### config.mk
export PLATFORM = ihp-sg13g2
export DESIGN_NAME = regfile_writeback
export DESIGN_NICKNAME = d
export VERILOG_FILES = /design/src/rtl/regfile_wb_pkg.sv /design/src/rtl/regfile_writeback_fifo.sv /design/src/rtl/regfile_writeback.sv
export SDC_FILE = /design/constraint.sdc
export NUM_CORES = 1
export LEC_CHECK = 0
export BUFFER_PORTS_ARGS = -buffer_cell sg13g2_buf_2
export CAP_MARGIN = 30
export CORE_ASPECT_RATIO = 1.4
export CORE_UTILIZATION = 55
export CTS_CLUSTER_DIAMETER = 50
export DETAILED_ROUTE_END_ITERATION = 12
export GPL_TIMING_DRIVEN = 0
export HOLD_SLACK_MARGIN = 0.1
export PLACE_DENSITY = 0.75
export SYNTH_ARGS = -nofsm -noshare
export SYNTH_HDL_FRONTEND = slang
export SYNTH_SLANG_ARGS = --single-unit
export TNS_END_PERCENT = 20
### constraint.sdc
create_clock -name clk -period 1.61 [get_ports clk]
set_input_delay 0.0805 -clock clk [delete_from_list [all_inputs] [get_ports clk]]
set_output_delay 0.0805 -clock clk [all_outputs]
set_load 0.02 [all_outputs]
### src/rtl/regfile_wb_pkg.sv
// Shared types for the register-file write-back path: buffered entry layout
// and the init/run state encoding.
package regfile_wb_pkg;

  localparam int WB_DATA_W = 32;
  localparam int WB_ADDR_W = 5;

  typedef struct packed {
    logic [WB_ADDR_W-1:0] addr;
    logic [WB_DATA_W-1:0] data;
  } wb_entry_t;

  typedef enum logic {
    INIT = 1'b0,
    RUN  = 1'b1
  } wb_state_t;

endpackage

### src/rtl/regfile_writeback_fifo.sv
// Circular write-back buffer. Besides the head it presents every slot in age
// order (index 0 = oldest) with a valid bit, for the forwarding search.
module wb_fifo
  import regfile_wb_pkg::*;
#(
  parameter int  DEPTH   = 4,
  parameter type entry_t = wb_entry_t
) (
  input  logic                       clk_i,
  input  logic                       rst_ni,
  input  logic                       push_i,
  input  entry_t                     push_data_i,
  input  logic                       pop_i,
  output entry_t                     head_o,
  output logic [$clog2(DEPTH):0]     count_o,
  output logic                       full_o,
  output logic                       empty_o,
  output entry_t                     entries_o [DEPTH],
  output logic [DEPTH-1:0]           valid_o
);

  localparam int PTR_W = $clog2(DEPTH);
  localparam int CNT_W = PTR_W + 1;

  entry_t             mem_q [DEPTH];
  logic [PTR_W-1:0]   rd_ptr_q, rd_ptr_d;
  logic [PTR_W-1:0]   wr_ptr_q, wr_ptr_d;
  logic [CNT_W-1:0]   count_q, count_d;
  logic               do_push, do_pop;

  // Full/empty come from the occupancy counter so pointer equality is never ambiguous.
  assign full_o  = (count_q == CNT_W'(DEPTH));
  assign empty_o = (count_q == '0);
  assign count_o = count_q;
  assign head_o  = mem_q[rd_ptr_q];

  assign do_push = push_i && !full_o;
  assign do_pop  = pop_i && !empty_o;

  always_comb begin
    rd_ptr_d = rd_ptr_q;
    wr_ptr_d = wr_ptr_q;
    count_d  = count_q;
    if (do_push) wr_ptr_d = wr_ptr_q + PTR_W'(1);
    if (do_pop)  rd_ptr_d = rd_ptr_q + PTR_W'(1);
    case ({do_push, do_pop})
      2'b10:   count_d = count_q + CNT_W'(1);
      2'b01:   count_d = count_q - CNT_W'(1);
      default: count_d = count_q;
    endcase
  end

  always_ff @(posedge clk_i or negedge rst_ni) begin
    if (!rst_ni) begin
      rd_ptr_q <= '0;
      wr_ptr_q <= '0;
      count_q  <= '0;
      for (int i = 0; i < DEPTH; i++) begin
        mem_q[i] <= '0;
      end
    end else begin
      rd_ptr_q <= rd_ptr_d;
      wr_ptr_q <= wr_ptr_d;
      count_q  <= count_d;
      if (do_push) begin
        mem_q[wr_ptr_q] <= push_data_i;
      end
    end
  end

  always_comb begin
    for (int i = 0; i < DEPTH; i++) begin
      entries_o[i] = mem_q[rd_ptr_q + PTR_W'(i)];
      valid_o[i]   = (CNT_W'(i) < count_q);
    end
  end

endmodule

### src/rtl/regfile_writeback.sv
// Sole driver of the register bank write port: clears/seeds every register
// after reset, then drains buffered write-backs one per cycle with forwarding.
module regfile_writeback
  import regfile_wb_pkg::*;
#(
  parameter int DATA_W     = WB_DATA_W,
  parameter int ADDR_W     = WB_ADDR_W,
  parameter int NREGS      = 32,
  parameter int DEPTH      = 4,
  parameter int INIT_MODE  = 0,
  parameter int DISCARD_R0 = 1
) (
  input  logic                     clk,
  input  logic                     rst,
  input  logic                     wb_valid,
  output logic                     wb_ready,
  input  logic [ADDR_W-1:0]        wb_addr,
  input  logic [DATA_W-1:0]        wb_data,
  output logic                     we_RF,
  output logic [ADDR_W-1:0]        A3,
  output logic [DATA_W-1:0]        WD3,
  output logic                     init_done,
  input  logic [ADDR_W-1:0]        chk_addr,
  output logic                     chk_hit,
  output logic [DATA_W-1:0]        chk_data,
  output logic [$clog2(DEPTH):0]   pending
);

  localparam int ICNT_W = (NREGS > 1) ? $clog2(NREGS) : 1;
  localparam int CNT_W  = $clog2(DEPTH) + 1;

  typedef struct packed {
    logic [ADDR_W-1:0] addr;
    logic [DATA_W-1:0] data;
  } entry_t;

  wb_state_t          state_q, state_d;
  logic [ICNT_W-1:0]  init_cnt_q, init_cnt_d;
  logic               we_q, we_d;
  logic [ADDR_W-1:0]  a3_q, a3_d;
  logic [DATA_W-1:0]  wd3_q, wd3_d;

  entry_t             push_entry;
  entry_t             head;
  entry_t             entries [DEPTH];
  logic [DEPTH-1:0]   entry_valid;
  logic [CNT_W-1:0]   fifo_count;
  logic               fifo_full, fifo_empty;
  logic               push, pop;
  logic               drop_r0;

  assign init_done = (state_q == RUN);
  assign wb_ready  = (state_q == RUN) && !fifo_full;
  assign pending   = fifo_count;

  // Register-0 writes still complete the handshake but never enter the buffer.
  assign drop_r0    = (DISCARD_R0 != 0) && (wb_addr == '0);
  assign push       = wb_valid && wb_ready && !drop_r0;
  assign pop        = (state_q == RUN);
  assign push_entry = '{addr: wb_addr, data: wb_data};

  wb_fifo #(
    .DEPTH   (DEPTH),
    .entry_t (entry_t)
  ) u_fifo (
    .clk_i       (clk),
    .rst_ni      (rst),
    .push_i      (push),
    .push_data_i (push_entry),
    .pop_i       (pop),
    .head_o      (head),
    .count_o     (fifo_count),
    .full_o      (fifo_full),
    .empty_o     (fifo_empty),
    .entries_o   (entries),
    .valid_o     (entry_valid)
  );

  always_comb begin
    state_d    = state_q;
    init_cnt_d = init_cnt_q;
    we_d       = 1'b0;
    a3_d       = a3_q;
    wd3_d      = wd3_q;
    case (state_q)
      INIT: begin
        we_d  = 1'b1;
        a3_d  = ADDR_W'(init_cnt_q);
        wd3_d = (INIT_MODE != 0) ? DATA_W'(init_cnt_q) : '0;
        if (init_cnt_q == ICNT_W'(NREGS - 1)) begin
          state_d = RUN;
        end else begin
          init_cnt_d = init_cnt_q + ICNT_W'(1);
        end
      end
      RUN: begin
        if (!fifo_empty) begin
          we_d  = 1'b1;
          a3_d  = head.addr;
          wd3_d = head.data;
        end
      end
    endcase
  end

  always_ff @(posedge clk or negedge rst) begin
    if (!rst) begin
      state_q    <= INIT;
      init_cnt_q <= '0;
      we_q       <= 1'b0;
      a3_q       <= '0;
      wd3_q      <= '0;
    end else begin
      state_q    <= state_d;
      init_cnt_q <= init_cnt_d;
      we_q       <= we_d;
      a3_q       <= a3_d;
      wd3_q      <= wd3_d;
    end
  end

  assign we_RF = we_q;
  assign A3    = a3_q;
  assign WD3   = wd3_q;

  // Search oldest to youngest (output register, then buffer head..tail) so the last match wins.
  always_comb begin
    chk_hit  = 1'b0;
    chk_data = '0;
    if (state_q == RUN) begin
      if (we_q && (a3_q == chk_addr)) begin
        chk_hit  = 1'b1;
        chk_data = wd3_q;
      end
      for (int i = 0; i < DEPTH; i++) begin
        if (entry_valid[i] && (entries[i].addr == chk_addr)) begin
          chk_hit  = 1'b1;
          chk_data = entries[i].data;
        end
      end
    end
    if ((DISCARD_R0 != 0) && (chk_addr == '0)) begin
      chk_hit  = 1'b0;
      chk_data = '0;
    end
  end

endmodule
### ihp-sg13g2_excerpts/config.mk
# Excerpt of ihp-sg13g2/config.mk
# The design's config.mk overrides what is set with ?=.
export DONT_USE_CELLS += \
sg13g2_lgcp_1 \
sg13g2_sighold \
sg13g2_slgcp_1 \
sg13g2_dfrbp_2
export IO_PLACER_V ?= Metal2
export IO_PLACER_H ?= Metal3
export CORE_MARGIN ?= 17.5
export PLACE_DENSITY ?= 0.65
export MIN_ROUTING_LAYER    ?= Metal2
export MAX_ROUTING_LAYER    ?= Metal5
### ihp-sg13g2_excerpts/tech.lef
# Excerpt of ihp-sg13g2/lef/sg13g2_tech.lef
LAYER Metal2
  TYPE ROUTING ;
  DIRECTION VERTICAL ;
  PITCH 0.48 ;
  WIDTH 0.20 ;
END Metal2
LAYER Metal3
  TYPE ROUTING ;
  DIRECTION HORIZONTAL ;
  PITCH 0.42 ;
  WIDTH 0.20 ;
END Metal3
LAYER Metal4
  TYPE ROUTING ;
  DIRECTION VERTICAL ;
  PITCH 0.48 ;
  WIDTH 0.20 ;
END Metal4
LAYER Metal5
  TYPE ROUTING ;
  DIRECTION HORIZONTAL ;
  PITCH 0.42 ;
  WIDTH 0.20 ;
END Metal5
# Excerpt of ihp-sg13g2/lef/sg13g2_stdcell.lef
SITE CoreSite
  CLASS CORE ;
  SIZE 0.48 BY 3.78 ;
END CoreSite
### ihp-sg13g2_excerpts/setRC.tcl
# Excerpt of ihp-sg13g2/setRC.tcl
# Resistance in kohm and capacitance in pF, per um of wire. Final timing uses extracted values instead.
set_layer_rc -layer Metal2 -resistance 2.53519E-03 -capacitance 1.69121E-04
set_layer_rc -layer Metal3 -resistance 1.54329E-03 -capacitance 1.82832E-04
set_layer_rc -layer Metal4 -resistance 6.31424E-04 -capacitance 1.66454E-04
set_layer_rc -layer Metal5 -resistance 6.84051E-04 -capacitance 8.57431E-05
set_wire_rc -signal -resistance 2.07259E-03 -capacitance 1.73072E-04
set_wire_rc -clock -resistance 2.48603E-03 -capacitance 1.44812E-04
### ihp-sg13g2_excerpts/cells.lib
/* An excerpt, not the whole library; the values are those that the flow read. It holds, for a
   selection of cell families, the type with the most instances after synthesis (run 1). It also
   covers part of the worst setup path after synthesis (run 1). Delay tables are given for some arcs
   of that path, cut to the rows and columns near its slews and loads. Where several tables fit an
   arc's edges, the slowest sets its delay; tables that set no delay on this path are left out.
   Further tables are examples, with their first few index points only. Everything else is left out.
   */
/* ihp-sg13g2/lib/sg13g2_stdcell_typ_1p20V_25C.lib */
library (sg13g2_stdcell_typ_1p20V_25C) {
  delay_model : table_lookup;
  capacitive_load_unit (1,pf);
  leakage_power_unit : "1pW";
  time_unit : "1ns";
  voltage_unit : "1V";
  nom_temperature : 25;
  nom_voltage : 1.2;
  operating_conditions (sg13g2_stdcell_typ_1p20V_25C) {
    process : 1;
    temperature : 25;
    voltage : 1.2;
  }
  lu_table_template (TIMING_DELAY_7x7ds1) {
    variable_1 : input_net_transition;
    variable_2 : total_output_net_capacitance;
  }
  power_lut_template (passive_POWER_7x1ds1) {
    variable_1 : input_transition_time;
  }
  cell (sg13g2_a221oi_1) {
    area : 14.5152;
    pin (Y) {
      direction : "output";
      function : "!((A1*A2)+(B1*B2)+C1)";
      max_capacitance : 0.3;
      timing () {
        related_pin : "A1";
        timing_sense : negative_unate;
        timing_type : combinational;
        when : "(A2 * !B1 * !B2 * !C1)";
        cell_fall (TIMING_DELAY_7x7ds1) {
          index_1 ("0.0186, 0.0966");
          index_2 ("0.001, 0.0234");
          values ( \
            "0.0513112, 0.151401", \
            "0.0874307, 0.193523" \
          );
        }
      }
    }
    pin (A1) {
      direction : "input";
      capacitance : 0.00296655;
    }
    pin (A2) {
      direction : "input";
      capacitance : 0.00300247;
    }
    pin (B1) {
      direction : "input";
      capacitance : 0.00292453;
    }
    pin (B2) {
      direction : "input";
      capacitance : 0.00302059;
    }
    pin (C1) {
      direction : "input";
      capacitance : 0.0028559;
    }
  }
  cell (sg13g2_buf_8) {
    area : 23.5872;
    pin (X) {
      direction : "output";
      function : "A";
      max_capacitance : 2.4;
      timing () {
        related_pin : "A";
        timing_sense : positive_unate;
        timing_type : combinational;
        cell_rise (TIMING_DELAY_7x7ds1) {
          index_1 ("0.174, 0.3294, 0.6408");
          index_2 ("0.001, 0.1872");
          values ( \
            "0.118276, 0.194256", \
            "0.153844, 0.234287", \
            "0.202884, 0.292883" \
          );
        }
      }
    }
    pin (A) {
      direction : "input";
      capacitance : 0.00856578;
    }
  }
  cell (sg13g2_dfrbpq_1) {
    area : 48.9888;
    cell_leakage_power : 510.516;
    pin (Q) {
      direction : "output";
      function : "IQ";
      max_capacitance : 0.3;
    }
    pin (CLK) {
      direction : "input";
      capacitance : 0.00276968;
      internal_power () {
        rise_power (passive_POWER_7x1ds1) {
          index_1 ("0.0186, 0.0966");
          values ( \
            "0.0110468, 0.0106605" \
          );
        }
      }
    }
    pin (D) {
      direction : "input";
      capacitance : 0.00141962;
    }
    pin (RESET_B) {
      direction : "input";
      capacitance : 0.00508666;
    }
    ff (IQ,IQN) {
      clear : "RESET_B'";
      clocked_on : "CLK";
      next_state : "D";
    }
  }
  cell (sg13g2_mux2_1) {
    area : 18.144;
    cell_leakage_power : 246.339;
    pin (X) {
      direction : "output";
      function : "(!S*A0)+(S*A1)";
      max_capacitance : 0.3;
    }
    pin (A0) {
      direction : "input";
      capacitance : 0.00278055;
    }
    pin (A1) {
      direction : "input";
      capacitance : 0.00288461;
    }
    pin (S) {
      direction : "input";
      capacitance : 0.00505031;
    }
  }
  cell (sg13g2_mux4_1) {
    area : 38.1024;
    pin (X) {
      direction : "output";
      function : "(A0*(!S0*!S1))+(A1*(S0*!S1))+(A2*(!S0*S1))+(A3*(S0*S1))";
      max_capacitance : 0.3;
      timing () {
        related_pin : "S0";
        timing_sense : negative_unate;
        timing_type : combinational;
        when : "(A2 * !A3 * S1)";
        cell_fall (TIMING_DELAY_7x7ds1) {
          index_1 ("0.0186, 0.0966");
          index_2 ("0.001, 0.0234");
          values ( \
            "0.194835, 0.275779", \
            "0.234428, 0.315231" \
          );
        }
      }
    }
    pin (A0) {
      direction : "input";
      capacitance : 0.0027824;
    }
    pin (A1) {
      direction : "input";
      capacitance : 0.00275974;
    }
    pin (A2) {
      direction : "input";
      capacitance : 0.00278105;
    }
    pin (A3) {
      direction : "input";
      capacitance : 0.00284281;
    }
    pin (S0) {
      direction : "input";
      capacitance : 0.00824878;
    }
    pin (S1) {
      direction : "input";
      capacitance : 0.00501805;
    }
  }
  cell (sg13g2_nand2_2) {
    area : 10.8864;
    pin (Y) {
      direction : "output";
      function : "!(A*B)";
      max_capacitance : 0.6;
      timing () {
        related_pin : "A";
        timing_sense : negative_unate;
        timing_type : combinational;
        cell_fall (TIMING_DELAY_7x7ds1) {
          index_1 ("0.0186, 0.0966");
          index_2 ("0.001, 0.0468, 0.078");
          values ( \
            "0.027759, 0.128487, 0.194985", \
            "0.0486642, 0.169885, 0.237191" \
          );
        }
      }
    }
    pin (A) {
      direction : "input";
      capacitance : 0.00559162;
    }
    pin (B) {
      direction : "input";
      capacitance : 0.00571313;
    }
  }
  cell (sg13g2_nor2_1) {
    area : 7.2576;
    cell_leakage_power : 82.9235;
    pin (Y) {
      direction : "output";
      function : "!(A+B)";
      max_capacitance : 0.3;
    }
    pin (A) {
      direction : "input";
      capacitance : 0.00304068;
    }
    pin (B) {
      direction : "input";
      capacitance : 0.00291906;
    }
  }
  cell (sg13g2_nor4_2) {
    area : 21.7728;
    pin (Y) {
      direction : "output";
      function : "!(A+B+C+D)";
      max_capacitance : 0.6;
      timing () {
        related_pin : "B";
        timing_sense : negative_unate;
        timing_type : combinational;
        cell_rise (TIMING_DELAY_7x7ds1) {
          index_1 ("0.0186, 0.0966");
          index_2 ("0.001, 0.0468");
          values ( \
            "0.106402, 0.381209", \
            "0.131772, 0.407908" \
          );
        }
      }
    }
    pin (A) {
      direction : "input";
      capacitance : 0.00575888;
    }
    pin (B) {
      direction : "input";
      capacitance : 0.00571716;
    }
    pin (C) {
      direction : "input";
      capacitance : 0.00567206;
    }
    pin (D) {
      direction : "input";
      capacitance : 0.00553397;
    }
  }
  cell (sg13g2_or2_1) {
    area : 9.072;
    pin (X) {
      direction : "output";
      function : "(A+B)";
      max_capacitance : 0.3;
      timing () {
        related_pin : "B";
        timing_sense : positive_unate;
        timing_type : combinational;
        cell_fall (TIMING_DELAY_7x7ds1) {
          index_1 ("0.0186, 0.0966");
          index_2 ("0.001, 0.0234");
          values ( \
            "0.0860163, 0.150795", \
            "0.117977, 0.183621" \
          );
        }
      }
    }
    pin (A) {
      direction : "input";
      capacitance : 0.00246875;
    }
    pin (B) {
      direction : "input";
      capacitance : 0.00229712;
    }
  }
  cell (sg13g2_xnor2_1) {
    area : 14.5152;
    pin (Y) {
      direction : "output";
      function : "!(A^B)";
      max_capacitance : 0.3;
      timing () {
        related_pin : "B";
        timing_sense : non_unate;
        timing_type : combinational;
        cell_rise (TIMING_DELAY_7x7ds1) {
          index_1 ("0.0186, 0.0966, 0.174");
          index_2 ("0.001, 0.0234");
          values ( \
            "0.04714, 0.18021", \
            "0.0754391, 0.216223", \
            "0.0931871, 0.250497" \
          );
        }
      }
    }
    pin (A) {
      direction : "input";
      capacitance : 0.00562179;
    }
    pin (B) {
      direction : "input";
      capacitance : 0.00508831;
    }
  }
}
# ---- The excerpt's cells in the synthesized netlist (run 1)
# cell_type count area_um2
set synth_cell_usage {}
lappend synth_cell_usage {mux2_1 285 5171.0}
lappend synth_cell_usage {dfrbpq_1 199 9748.8}
lappend synth_cell_usage {nor2_1 109 791.1}
lappend synth_cell_usage {a221oi_1 96 1393.5}
lappend synth_cell_usage {mux4_1 18 685.8}
lappend synth_cell_usage {buf_8 11 259.5}
lappend synth_cell_usage {xnor2_1 11 159.7}
lappend synth_cell_usage {or2_1 6 54.4}
lappend synth_cell_usage {nor4_2 3 65.3}
lappend synth_cell_usage {nand2_2 1 10.9}
lappend synth_cell_usage {{types not in the excerpt (23)} 455 4387.1}
lappend synth_cell_usage {{all cells} 1194 22727.1}

# ---- Cell delays on the worst setup path before layout (run 1)
# No wires, ideal clock.
dict set report synth_path_start {
  path_kind {register to output}
  launch_clock_arrival_ns 0.0000
}
# cell_type arc edges input_transition_ns load_cap_pF cell_delay_ns
set synth_arcs {}
lappend synth_arcs {dfrbpq_1 CLK->Q rise->rise 0.0000 0.0224 0.2096}
lappend synth_arcs {buf_16 A->X rise->rise 0.0994 0.0963 0.1137}
lappend synth_arcs {buf_16 A->X rise->rise 0.0408 0.0543 0.0773}
lappend synth_arcs {mux4_1 S0->X rise->fall 0.0283 0.0051 0.2145}
lappend synth_arcs {xnor2_1 B->Y fall->rise 0.0448 0.0057 0.0850}
lappend synth_arcs {nand2_2 A->Y rise->fall 0.0871 0.0053 0.0572}
lappend synth_arcs {or2_1 B->X fall->fall 0.0409 0.0057 0.1089}
lappend synth_arcs {nor4_2 B->Y fall->rise 0.0362 0.0320 0.2984}
lappend synth_arcs {buf_8 A->X rise->rise 0.3247 0.0306 0.1655}
lappend synth_arcs {a221oi_1 A1->Y rise->fall 0.0423 0.0032 0.0721}
lappend synth_arcs {o21ai_1 A2->Y fall->rise 0.0694 0.0200 0.2150}
dict set report synth_path_end {
  t_arrival_ns 1.6172
  t_required_ns 1.5295
  path_slack_ns -0.0877
}

==> results of run 1 <==
## layer usage
layer / wire (um) / GRT usage [%] / vias to the layer above
Metal1: - / - / 5371
Metal2: 30000 / 35.1 / 5610
Metal3: 25400 / 20.7 / 916
Metal4: 7650 / 2.66 / 20
Metal5: 169 / 0 / -
## cells in the mapped netlist (12+ instances only)
library cell / count
sg13g2_mux2_1: 285
sg13g2_dfrbpq_1: 199
sg13g2_nor2_1: 109
sg13g2_a221oi_1: 96
sg13g2_a21oi_1: 82
sg13g2_nand2_1: 74
sg13g2_o21ai_1: 70
sg13g2_buf_1: 54
sg13g2_nor2b_1: 37
sg13g2_nand3b_1: 32
sg13g2_buf_2: 31
sg13g2_mux4_1: 18
sg13g2_xor2_1: 18
sg13g2_inv_1: 12
## repair_timing
| item | CTS | global route |
|---|---|---|
| endpoints found under the hold margin | 151 | 1 |
| hold buffers | 38 | 2 |
| endpoints found under the setup margin | 209 | 162 |
| gates resized for setup | 242 | 74 |
| setup buffers | 34 | 16 |
| pin swaps | 50 | 38 |
## cells by family (layout without fill, tap and decap cells)
kind of cell	after synthesis	count (layout)	synth area share [%]
xor+xnor	29	29	1.85
flops	199	199	42.9
buf+inv	123	518	6.16
simple gates	286	286	10.8
mux	303	303	25.8
compound gates	254	254	12.5
## registers in the layout, summed over array words and instances (netlist names)
| signal | count |
|---|---|
| u_fifo.rd_ptr_q | 2 |
| we_RF | 1 |
| u_fifo.wr_ptr_q | 2 |
| init_cnt_q | 5 |
| init_done | 1 |
| A3 | 5 |
| WD3 | 32 |
| u_fifo.mem_q | 148 |
| u_fifo.count_o | 3 |
## cell usage in the layout, fill, tap and decap left out, types with 70 or more instances in the layout
master / n
sg13g2_buf_8: 92
sg13g2_dfrbpq_1: 196
sg13g2_mux2_1: 285
sg13g2_buf_1: 128
sg13g2_buf_2: 159
sg13g2_o21ai_1: 70
sg13g2_a21oi_1: 79
sg13g2_nor2_1: 104
sg13g2_nand2_1: 73
sg13g2_a221oi_1: 96
## path summary, 6_finish.rpt
kind,startpoint,endpoint,cells after the start
worst max-delay path,u_fifo.rd_ptr_q[1],chk_data[18],16
worst min-delay path,wb_addr[2],u_fifo.count_o[0],4
worst max register to register,u_fifo.rd_ptr_q[1],WD3[18],12
worst min register to register,init_cnt_q[1],init_cnt_q[1],1
max in group asynchronous,rst,u_fifo.mem_q[94],6
min in group asynchronous,rst,u_fifo.mem_q[75],3
## cell type report
cell class | count | area share (%)
clock buffer | 49 | 5.12
multi-input combinational | 872 | 39.7
sequential | 199 | 33.2
inverter | 12 | 0.272
buffer | 110 | 5.92
clock inverter | 7 | 0.130
timing repair buffer | 340 | 15.7
## power breakdown
| group | total, mW | internal [mW] | switching, mW |
|---|---|---|---|
| registers | 11.3 | 9.99 | 1.35 |
| clock network | 4.52 | 2.97 | 1.56 |
| logic | 13.7 | 7.19 | 6.54 |
| total | 29.6 | 20.1 | 9.45 |
## stage by stage
stage / TNS [ps] / instances
finish: -27570 / 1589
floorplan: -1620 / 1194
detailed placement: -157450 / 1446
global placement: -231390 / 1309
global route: -32170 / 1589
CTS: -25550 / 1573
## worst register-to-register path: stages, from the launching register on
cell and delay (ps):
sg13g2_dfrbpq_2 210, sg13g2_buf_16 80, sg13g2_buf_16 80, sg13g2_buf_16 70, sg13g2_buf_16 70, sg13g2_buf_8 80, sg13g2_buf_16 80, sg13g2_buf_1 130
sg13g2_buf_4 180, sg13g2_mux2_1 220, sg13g2_mux2_1 160, sg13g2_nand2_1 50, sg13g2_a21oi_1 70
==> load_flow_metrics.sql, run 1 <==
INSERT INTO impl_metrics (metric_group, metric, value, unit) VALUES
('placement', 'dp_hpwl', '45300', 'um'),
('sta', 'setup-violations-final', '43', ''),
('sta', 'number_of_max_fanout_violations_in_the_final_report', '1', ''),
('placement', 'io_buffer_count', '115', ''),
('floorplanning', 'placeableCoreArea', '40800', 'sq um'),
('worst_setup_path', 'critPathCaptureType', 'output port', ''),
('logic_synthesis', 'yosys_warnings', '1', ''),
('worst_hold_path', 'hold_class', 'in2reg', ''),
('floorplanning', 'ioPinCount', '121', ''),
('sta', 'grt_setup_unrepaired', 'yes', ''),
('cells_and_area', 'multiInputGateArea', '11700', 'sq um'),
('placement', 'routabilityCongestion', '0.490', ''),
('placement', 'placement.setup.worst_slack', '-1570', 'ps'),
('sta', 'finalHoldViolations', '0', ''),
('worst_setup_path', 'timing.critical_path.required', '1530', 'ps'),
('cells_and_area', 'layout.nets', '1629', ''),
('global_routing', 'maximum_number_of_pins_on_one_net_before_global_route_repair', '17', ''),
('floorplanning', 'die_h', '276', 'um'),
('sta', 'slew_violations', '0', ''),
('cts', 'cts_root_buffer', 'sg13g2_buf_8', ''),
('logic_synthesis', 'post-synth-top-area-fraction', '42.9', '%'),
('cells_and_area', 'drive_gt1_share', '22.5', '%'),
('logic_synthesis', 'postSynthCellCount', '1194', ''),
('global_routing', 'initial_antenna_violation_count', '0', ''),
('routing', 'detail-route-antenna-nets', '0', ''),
('sta', 'timing.final.crit_share', '160', '%'),
('cts', 'clock_path_buffers', '3', ''),
('worst_setup_path', 'timing_worst_setup_path_type', 'reg2out', ''),
('sta', 'hold_slack', '214', 'ps'),
('worst_setup_path', 'critical-path-max-stage-delay', '260', 'ps'),
('sta', 'max_slew_margin', '80.8', '%'),
('cells_and_area', 'postLayoutCellArea', '29400', 'sq um'),
('worst_setup_path', 'ff2ff_setup_slack', '-20', 'ps'),
('logic_synthesis', 'ys_seq_area_share', '42.9', '%'),
('cells_and_area', 'utilization', '72.0', '%'),
('logic_synthesis', 'yosys.area.top_type', 'sg13g2_dfrbpq_1', ''),
('sta', 'worst_slew_pin_slew', '480', 'ps'),
('power_and_ir_drop', 'powerDensity', '1010', 'nW/um^2'),
('cts', 'clk_pin_slew_worst_paths', '30', 'ps'),
('worst_setup_path', 'largest_delay_contributor_family_on_the_critical_path', 'buffers and inverters', ''),
('cts', 'tritoncts_buffers', '49', ''),
('sta', 'worst_slack', '-959', 'ps'),
('run_status', 'status', 'finished with violations', ''),
('power_and_ir_drop', 'largest_voltage_drop_on_the_vdd_net', '13.9', 'mV'),
('routing', 'drtPass1Iterations', '6', ''),
('worst_setup_path', 'data_arrival_at_the_endpoint_of_the_critical_path', '2490', 'ps'),
('routing', 'totalWireLength', '63200', 'um'),
('global_routing', 'global_route.usage.total', '14.3', '%'),
('floorplanning', 'initial_utilization', '55.7', '%'),
('job', 'cap_viol_max_count', '0', ''),
('cts', 'numClockSinks', '199', ''),
('floorplanning', 'rows', '63', ''),
('worst_setup_path', 'start_kind', 'flop', ''),
('logic_synthesis', 'syn-cell-area', '22700', 'sq um'),
('worst_setup_path', 'crit_chain', 'buf_16, buf_16, buf_16, buf_16, mux4_1, xor2_1, nor4_2, buf_2, and2_2, buf_8, buf_16, buf_16, a221oi_1, nand3b_1, o21ai_1, buf_2', ''),
('worst_setup_path', 'timing.critical_path.fanout_max', '8', ''),
('global_routing', 'grt_pass1_wl', '90700', 'um'),
('routing', 'dr_total_vias', '11900', ''),
('cells_and_area', 'fill_cells', '1634', ''),
('routing', 'avgRoutedWirePerCell', '39.8', 'um'),
('cells_and_area', 'seq_area', '9750', 'sq um'),
('floorplanning', 'n_tap_cell', '0', ''),
('run_status', 'violations', 'fanout limit, setup timing', ''),
('cts', 'worst_skew_pair.late_latency', '390', 'ps'),
('global_routing', 'grt_overflow_total', '0', ''),
('sta', 'maxClockFrequency', '389', 'MHz'),
('sta', 'finalClockSkew', '13.0', 'ps'),
('power_and_ir_drop', 'design_power_total', '29.6', 'mW'),
('worst_setup_path', 'cp_num_buf_inv', '9', ''),
('placement', 'standard_cell_area_after_detailed_placement', '24800', 'sq um'),
('floorplanning', 'dieArea', '57000', 'sq um');
(Power assumes the default switching activity.)
==> run 2: changes to the inputs <==
==> constraint.sdc (replaced) <==
create_clock -name clk -period 1.61 [get_ports clk]
set_input_delay 0.0805 -clock clk [delete_from_list [all_inputs] [get_ports clk]]
set_output_delay 0.0805 -clock clk [all_outputs]
set_load 0.05 [all_outputs]
==> load_flow_metrics.sql, run 2 (same netlist as run 1, synthesis figures left out) <==
INSERT INTO impl_metrics (metric_group, metric, value, unit) VALUES
('worst_hold_path', 'hold_class', 'in2reg', ''),
('worst_setup_path', 'largest_delay_contributor_family_on_the_critical_path', 'buffers and inverters', ''),
('power_and_ir_drop', 'cellLeakagePower', '1010', 'nW'),
('cells_and_area', 'biggest_register', 'u_fifo.mem_q', ''),
('global_routing', 'grt_pass1_vias', '11600', ''),
('worst_setup_path', 'cp_common_cell', 'sg13g2_buf_16', ''),
('job', 'cap_viol_max_count', '0', ''),
('routing', 'drc_errors', '0', ''),
('run_status', 'status', 'finished with violations', ''),
('placement', 'routabilityCongestion', '0.490', ''),
('cells_and_area', 'highest_count_cells_in_the_layout_ignoring_fill_and_taps', '285 x sg13g2_mux2_1, 196 x sg13g2_dfrbpq_1, 132 x sg13g2_buf_1', ''),
('global_routing', 'maximum_number_of_pins_on_one_net_before_global_route_repair', '17', ''),
('sta', 'finalClockSkew', '8.28', 'ps'),
('run_status', 'violations', 'fanout limit, setup timing', ''),
('cts', 'clock_path_buffers', '3', ''),
('sta', 'timing.final.crit_share', '161', '%'),
('cells_and_area', 'area_growth_from_synthesis_to_layout', '29.7', '%'),
('sta', 'maxClockFrequency', '386', 'MHz'),
('power_and_ir_drop', 'powerDensity', '1050', 'nW/um^2'),
('floorplanning', 'n_tap_cell', '0', ''),
('cells_and_area', 'fin_cells', '1590', ''),
('sta', 'finalHoldViolations', '0', ''),
('cts', 'clk_pin_slew_worst_paths', '30', 'ps'),
('cts', 'tritoncts', 'built', ''),
('floorplanning', 'placeableCoreArea', '40800', 'sq um'),
('cts', 'htree_num_levels', '5', ''),
('routing', 'initial_drc_count', '1315', ''),
('cts', 'numClockSinks', '199', ''),
('worst_setup_path', 'critPathCaptureType', 'output port', ''),
('worst_setup_path', 'worstSetupPathDepth', '16', ''),
('floorplanning', 'ioPinCount', '121', ''),
('sta', 'number_of_max_fanout_violations_in_the_final_report', '1', ''),
('floorplanning', 'rows', '63', ''),
('placement', 'standard_cell_area_after_detailed_placement', '24800', 'sq um'),
('worst_hold_path', 'worstHoldPathCells', '4', ''),
('cells_and_area', 'postLayoutCellArea', '29500', 'sq um'),
('routing', 'drt-vias-per-instance', '7.47', ''),
('placement', 'placed_cells', '1446', ''),
('sta', 'hold_slack', '177', 'ps'),
('worst_setup_path', 'start_kind', 'flop', ''),
('worst_setup_path', 'crit_path_top_delay_cell', 'sg13g2_nor4_2', ''),
('sta', 'grt_setup_unrepaired', 'yes', ''),
('placement', 'io_buffer_count', '115', ''),
('cts', 'cts_root_buffer', 'sg13g2_buf_8', ''),
('worst_setup_path', 'timing.critical_path.fanout_max', '8', ''),
('worst_setup_path', 'data_arrival_at_the_endpoint_of_the_critical_path', '2510', 'ps'),
('sta', 'worst_slack', '-980', 'ps'),
('worst_setup_path', 'cp_num_buf_inv', '9', ''),
('routing', 'totalWireLength', '63400', 'um'),
('global_routing', 'initial_antenna_violation_count', '0', ''),
('sta', 'max_slew_margin', '82.7', '%'),
('routing', 'detail-route-antenna-nets', '0', ''),
('cells_and_area', 'layout.nets', '1630', ''),
('global_routing', 'global_route.usage.total', '14.3', '%'),
('placement', 'dp_hpwl', '45300', 'um'),
('routing', 'drtPass1Iterations', '5', ''),
('worst_setup_path', 'worstRegToRegCells', '9', ''),
('cells_and_area', 'layout.cells.most_common', 'sg13g2_mux2_1', ''),
('floorplanning', 'die_h', '276', 'um'),
('cells_and_area', 'drive_gt1_share', '22.3', '%'),
('sta', 'setup-violations-final', '33', ''),
('sta', 'period_needed', '2590', 'ps'),
('floorplanning', 'initial_utilization', '55.7', '%'),
('floorplanning', 'die_width', '207', 'um'),
('cells_and_area', 'largest_reg_flops', '148', ''),
('sta', 'slew_violations', '0', ''),
('worst_setup_path', 'timing.critical_path.required', '1530', 'ps'),
('worst_setup_path', 'crit_chain', 'buf_16, buf_16, buf_16, buf_16, mux4_1, xor2_1, nor4_2, buf_2, and2_2, buf_8, buf_16, buf_16, a221oi_1, nand3b_1, o21ai_1, buf_4', ''),
('cts', 'worst_skew_pair.late_latency', '380', 'ps'),
('floorplanning', 'dieArea', '57000', 'sq um'),
('routing', 'avgRoutedWirePerCell', '39.9', 'um'),
('worst_setup_path', 'critical-path-max-stage-delay', '280', 'ps'),
('global_routing', 'grt_pass1_wl', '91400', 'um'),
('cts', 'tritoncts_buffers', '49', ''),
('power_and_ir_drop', 'largest_voltage_drop_on_the_vdd_net', '14.7', 'mV'),
('sta', 'final.setup.tns', '-29840', 'ps'),
('routing', 'dr_total_vias', '11900', ''),
('global_routing', 'grt_overflow_total', '0', ''),
('cells_and_area', 'antenna_cells', '0', ''),
('sta', 'worst_slew_pin_slew', '434', 'ps'),
('worst_setup_path', 'timing_worst_setup_path_type', 'reg2out', '');
run 2: cell count changes in the layout (fill, tap and decap cells not counted):
cell	delta
sg13g2_buf_2	-29
sg13g2_buf_4	+29
sg13g2_buf_1	+4
sg13g2_buf_16	-2
sg13g2_dlygate4sd3_1	-2
sg13g2_a21oi_1	+1
sg13g2_a21oi_2	-1
sg13g2_buf_8	+1
sg13g2_inv_1	+1
sg13g2_inv_2	-1
sg13g2_inv_4	+1
sg13g2_inv_8	-1
run 2: path summary, 6_finish.rpt:
kind                               startpoint            endpoint  slack [ps]
max                        u_fifo.rd_ptr_q[1]        chk_data[19]        -980
min                                wb_addr[0]   u_fifo.count_o[1]         180
max reg2reg                u_fifo.rd_ptr_q[0]  u_fifo.rd_ptr_q[0]          20
min reg2reg                     init_cnt_q[1]       init_cnt_q[1]         290
max in group asynchronous                 rst    u_fifo.mem_q[58]         510
min in group asynchronous                 rst    u_fifo.mem_q[75]         230
run 2: layer usage:
layer	routed length (um)	global-route usage (%)
Metal5	86	0
Metal4	7070	2.06
Metal3	25800	21.0
Metal2	30500	35.9
run 2: worst reg2reg max path, delay by kind of cell (launching register included):
family                 cells  stage delay, ps
flip-flops                 1             200
buffers and inverters      8            1150
XOR/XNOR                   1             120
run 2: area by class of cell:
class | instances | area, sq um
inverters | 12 | 70.8
repair buffers | 341 | 4710
fillers | 1655 | 11300
clock buffers | 49 | 1500
multi-input cells | 872 | 11700
plain buffers | 110 | 1740
clock inverters | 7 | 38.1
flip-flops and latches | 199 | 9750
run 2: what timing repair did:
action | CTS | global route
setup buffers | 37 | 17
pin swaps | 41 | 52
hold buffers | 38 | 0
gates resized for setup | 276 | 60
endpoints found under the hold margin | 151 | 0
endpoints found under the setup margin | 209 | 157
run 2: where the power goes:
part | switching [mW] | internal [mW] | total (mW)
Combinational | 7.65 | 7.30 | 14.9
Clock | 1.56 | 2.97 | 4.52
Sequential | 1.37 | 9.99 | 11.4
Total | 10.6 | 20.3 | 30.8
run 2: metrics by stage:
step	total power [mW]	utilization [%]	setup slack [ps]
after floorplan	20.5	-	-269
after global placement	23.5	58.3	-1100
after detailed placement	24.3	60.7	-1610
after CTS	30.0	71.1	-856
after global routing	32.0	72.2	-1080
final	30.8	72.2	-980
==> run 3: changes to the inputs <==
MAX_ROUTING_LAYER = Metal4   (was default)
==> load_flow_metrics.sql, run 3 (same netlist as run 1, synthesis figures left out) <==
INSERT INTO impl_metrics (metric_group, metric, value, unit) VALUES
('worst_hold_path', 'end_point_of_the_most_critical_hold_path', 'u_fifo.count_o[1]', ''),
('cts', 'worst_skew_pair.late_latency', '380', 'ps'),
('placement', 'standard_cell_area_after_detailed_placement', '24800', 'sq um'),
('worst_setup_path', 'worst_r2r_dst', 'u_fifo.rd_ptr_q[0]', ''),
('cells_and_area', 'layout.nets', '1631', ''),
('global_routing', 'maximum_number_of_pins_on_one_net_before_global_route_repair', '17', ''),
('routing', 'detail-route-antenna-nets', '0', ''),
('floorplanning', 'initial_utilization', '55.7', '%'),
('worst_setup_path', 'timing.critical_path.required', '1530', 'ps'),
('job', 'cap_viol_max_count', '0', ''),
('run_status', 'violations', 'fanout limit, setup timing', ''),
('floorplanning', 'dieArea', '57000', 'sq um'),
('sta', 'worst_slack', '-1010', 'ps'),
('power_and_ir_drop', 'powerDensity', '1050', 'nW/um^2'),
('worst_hold_path', 'worstHoldPathCells', '4', ''),
('global_routing', 'grt_pass1_wl', '91600', 'um'),
('sta', 'setup-violations-final', '33', ''),
('cts', 'tritoncts', 'built', ''),
('sta', 'grt_setup_unrepaired', 'yes', ''),
('sta', 'period_needed', '2620', 'ps'),
('routing', 'dr_wl_metal4', '7720', 'um'),
('floorplanning', 'placeableCoreArea', '40800', 'sq um'),
('routing', 'sum_of_metal3_wire_segment_lengths_after_detailed_routing', '25900', 'um'),
('cts', 'tritoncts_buffers', '49', ''),
('cells_and_area', 'antenna_cells', '0', ''),
('routing', 'wirelength_metal2', '30400', 'um'),
('sta', 'maxClockFrequency', '382', 'MHz'),
('cts', 'cts_root_buffer', 'sg13g2_buf_8', ''),
('run_status', 'status', 'finished with violations', ''),
('sta', 'number_of_max_fanout_violations_in_the_final_report', '1', ''),
('worst_setup_path', 'worstReg2RegStart', 'u_fifo.rd_ptr_q[0]', ''),
('placement', 'dp_hpwl', '45300', 'um'),
('routing', 'drtPass1Iterations', '5', ''),
('cts', 'numClockSinks', '199', ''),
('worst_hold_path', 'min-delay-start', 'wb_addr[0]', ''),
('power_and_ir_drop', 'largest_voltage_drop_on_the_vdd_net', '18.0', 'mV'),
('worst_setup_path', 'worstRegToRegCells', '9', ''),
('worst_setup_path', 'data_arrival_at_the_endpoint_of_the_critical_path', '2540', 'ps'),
('global_routing', 'global_route.usage.total', '19.7', '%'),
('worst_setup_path', 'timing.critical_path.fanout_max', '8', ''),
('worst_setup_path', 'critPathCaptureType', 'output port', ''),
('cts', 'clock_path_buffers', '3', ''),
('sta', 'slew_violations', '0', ''),
('placement', 'placement.setup.worst_slack', '-1610', 'ps'),
('sta', 'worst_slew_pin_slew', '467', 'ps'),
('worst_setup_path', 'start_kind', 'flop', ''),
('routing', 'avgRoutedWirePerCell', '40.3', 'um'),
('placement', 'io_buffer_count', '115', ''),
('cells_and_area', 'drive_gt1_share', '22.4', '%'),
('placement', 'routabilityCongestion', '0.607', ''),
('routing', 'initial_drc_count', '1239', ''),
('sta', 'hold_slack', '178', 'ps'),
('cells_and_area', 'area_growth_from_synthesis_to_layout', '29.6', '%'),
('floorplanning', 'ioPinCount', '121', ''),
('floorplanning', 'die_h', '276', 'um'),
('sta', 'timing.final.crit_share', '162', '%'),
('power_and_ir_drop', 'cellLeakagePower', '1010', 'nW'),
('cells_and_area', 'largest_reg_flops', '148', ''),
('floorplanning', 'die_width', '207', 'um'),
('cells_and_area', 'postLayoutCellArea', '29500', 'sq um'),
('routing', 'totalWireLength', '64100', 'um'),
('cells_and_area', 'highest_count_cells_in_the_layout_ignoring_fill_and_taps', '285 x sg13g2_mux2_1, 196 x sg13g2_dfrbpq_1, 132 x sg13g2_buf_1', ''),
('worst_hold_path', 'hold_class', 'in2reg', ''),
('routing', 'drc_errors', '0', ''),
('cts', 'htree_num_levels', '5', ''),
('cells_and_area', 'layout.cells.most_common', 'sg13g2_mux2_1', ''),
('sta', 'finalHoldViolations', '0', ''),
('routing', 'dr_total_vias', '12000', ''),
('global_routing', 'grt_overflow_total', '0', ''),
('global_routing', 'initial_antenna_violation_count', '0', ''),
('worst_setup_path', 'ff2ff_setup_slack', '20', 'ps'),
('sta', 'max_slew_margin', '81.4', '%'),
('floorplanning', 'rows', '63', ''),
('cells_and_area', 'biggest_register', 'u_fifo.mem_q', ''),
('cells_and_area', 'utilization', '72.2', '%'),
('sta', 'finalClockSkew', '9.00', 'ps'),
('global_routing', 'grt_pass1_vias', '11700', ''),
('routing', 'drt-vias-per-instance', '7.53', ''),
('power_and_ir_drop', 'design_power_total', '30.8', 'mW'),
('floorplanning', 'n_tap_cell', '0', ''),
('worst_setup_path', 'timing_worst_setup_path_type', 'reg2out', ''),
('cts', 'clk_pin_slew_worst_paths', '30', 'ps'),
('cells_and_area', 'fill_cells', '1658', '');
==> run 3: routing by layer <==
layer | vias up | share of wire, % | global-route usage, %
Metal2 | 5660 | 48 | 35.5
Metal5 | - | 0 | -
Metal1 | 5365 | - | -
Metal3 | 955 | 40 | 21.0
Metal4 | 0 | 12 | 2.43
==> run 3: worst max path at each step <==
stage / slack, ps / startpoint / cells past startpoint / end
6_report: -1010 / u_fifo.rd_ptr_q[1] / 16 / chk_data[20]
2_1_floorplan: -270 / u_fifo.rd_ptr_q[1] / 10 / chk_data[18]
3_3_place_gp: -1100 / rst / 1 / u_fifo.mem_q[16]
4_1_cts: -860 / u_fifo.rd_ptr_q[1] / 16 / chk_data[19]
3_5_place_dp: -1610 / u_fifo.rd_ptr_q[1] / 16 / chk_data[30]
5_1_grt: -1090 / u_fifo.rd_ptr_q[1] / 16 / chk_data[20]
==> run 3: through the flow <==
stage               TNS, ps  cells
floorplan             -8380   1194
global placement    -232910   1309
detailed placement  -158940   1446
CTS                  -26550   1576
global route         -32460   1591
finish               -28400   1591
==> run 3: layout make-up <==
cell class | count | area, sq um | share of cell area [%]
Inverter | 12 | 70.8 | 0.240
Timing Repair Buffer | 342 | 4700 | 15.9
Multi-Input combinational cell | 872 | 11700 | 39.6
Clock buffer | 49 | 1500 | 5.11
Clock inverter | 7 | 38.1 | 0.129
Buffer | 110 | 1740 | 5.91
Sequential cell | 199 | 9750 | 33.1
==> run 3: power by group <==
group / internal [mW] / switching [mW]
clock network: 2.96 / 1.56
logic: 7.29 / 7.67
registers: 9.99 / 1.37
total: 20.2 / 10.6
==> run 3: timing repair <==
| action | 4_1_cts | 5_1_grt |
|---|---|---|
| endpoints found under the hold margin | 151 | 0 |
| setup buffers | 37 | 18 |
| resized for setup | 276 | 59 |
| hold buffers | 38 | 0 |
| pin swaps | 41 | 54 |
| setup endpoints to repair | 209 | 157 |
==> run 3: critical path: stages (launching register included) <==
cell,delay [ps]
sg13g2_dfrbpq_2,220
sg13g2_buf_16,80
sg13g2_buf_16,70
sg13g2_buf_16,70
sg13g2_buf_16,70
sg13g2_mux4_1,150
sg13g2_xor2_1,120
sg13g2_nor4_2,240
sg13g2_buf_2,150
sg13g2_and2_2,130
sg13g2_buf_8,110
sg13g2_buf_16,80
sg13g2_buf_16,70
sg13g2_a221oi_1,90
sg13g2_nand3b_1,190
sg13g2_o21ai_1,120
sg13g2_buf_4,180
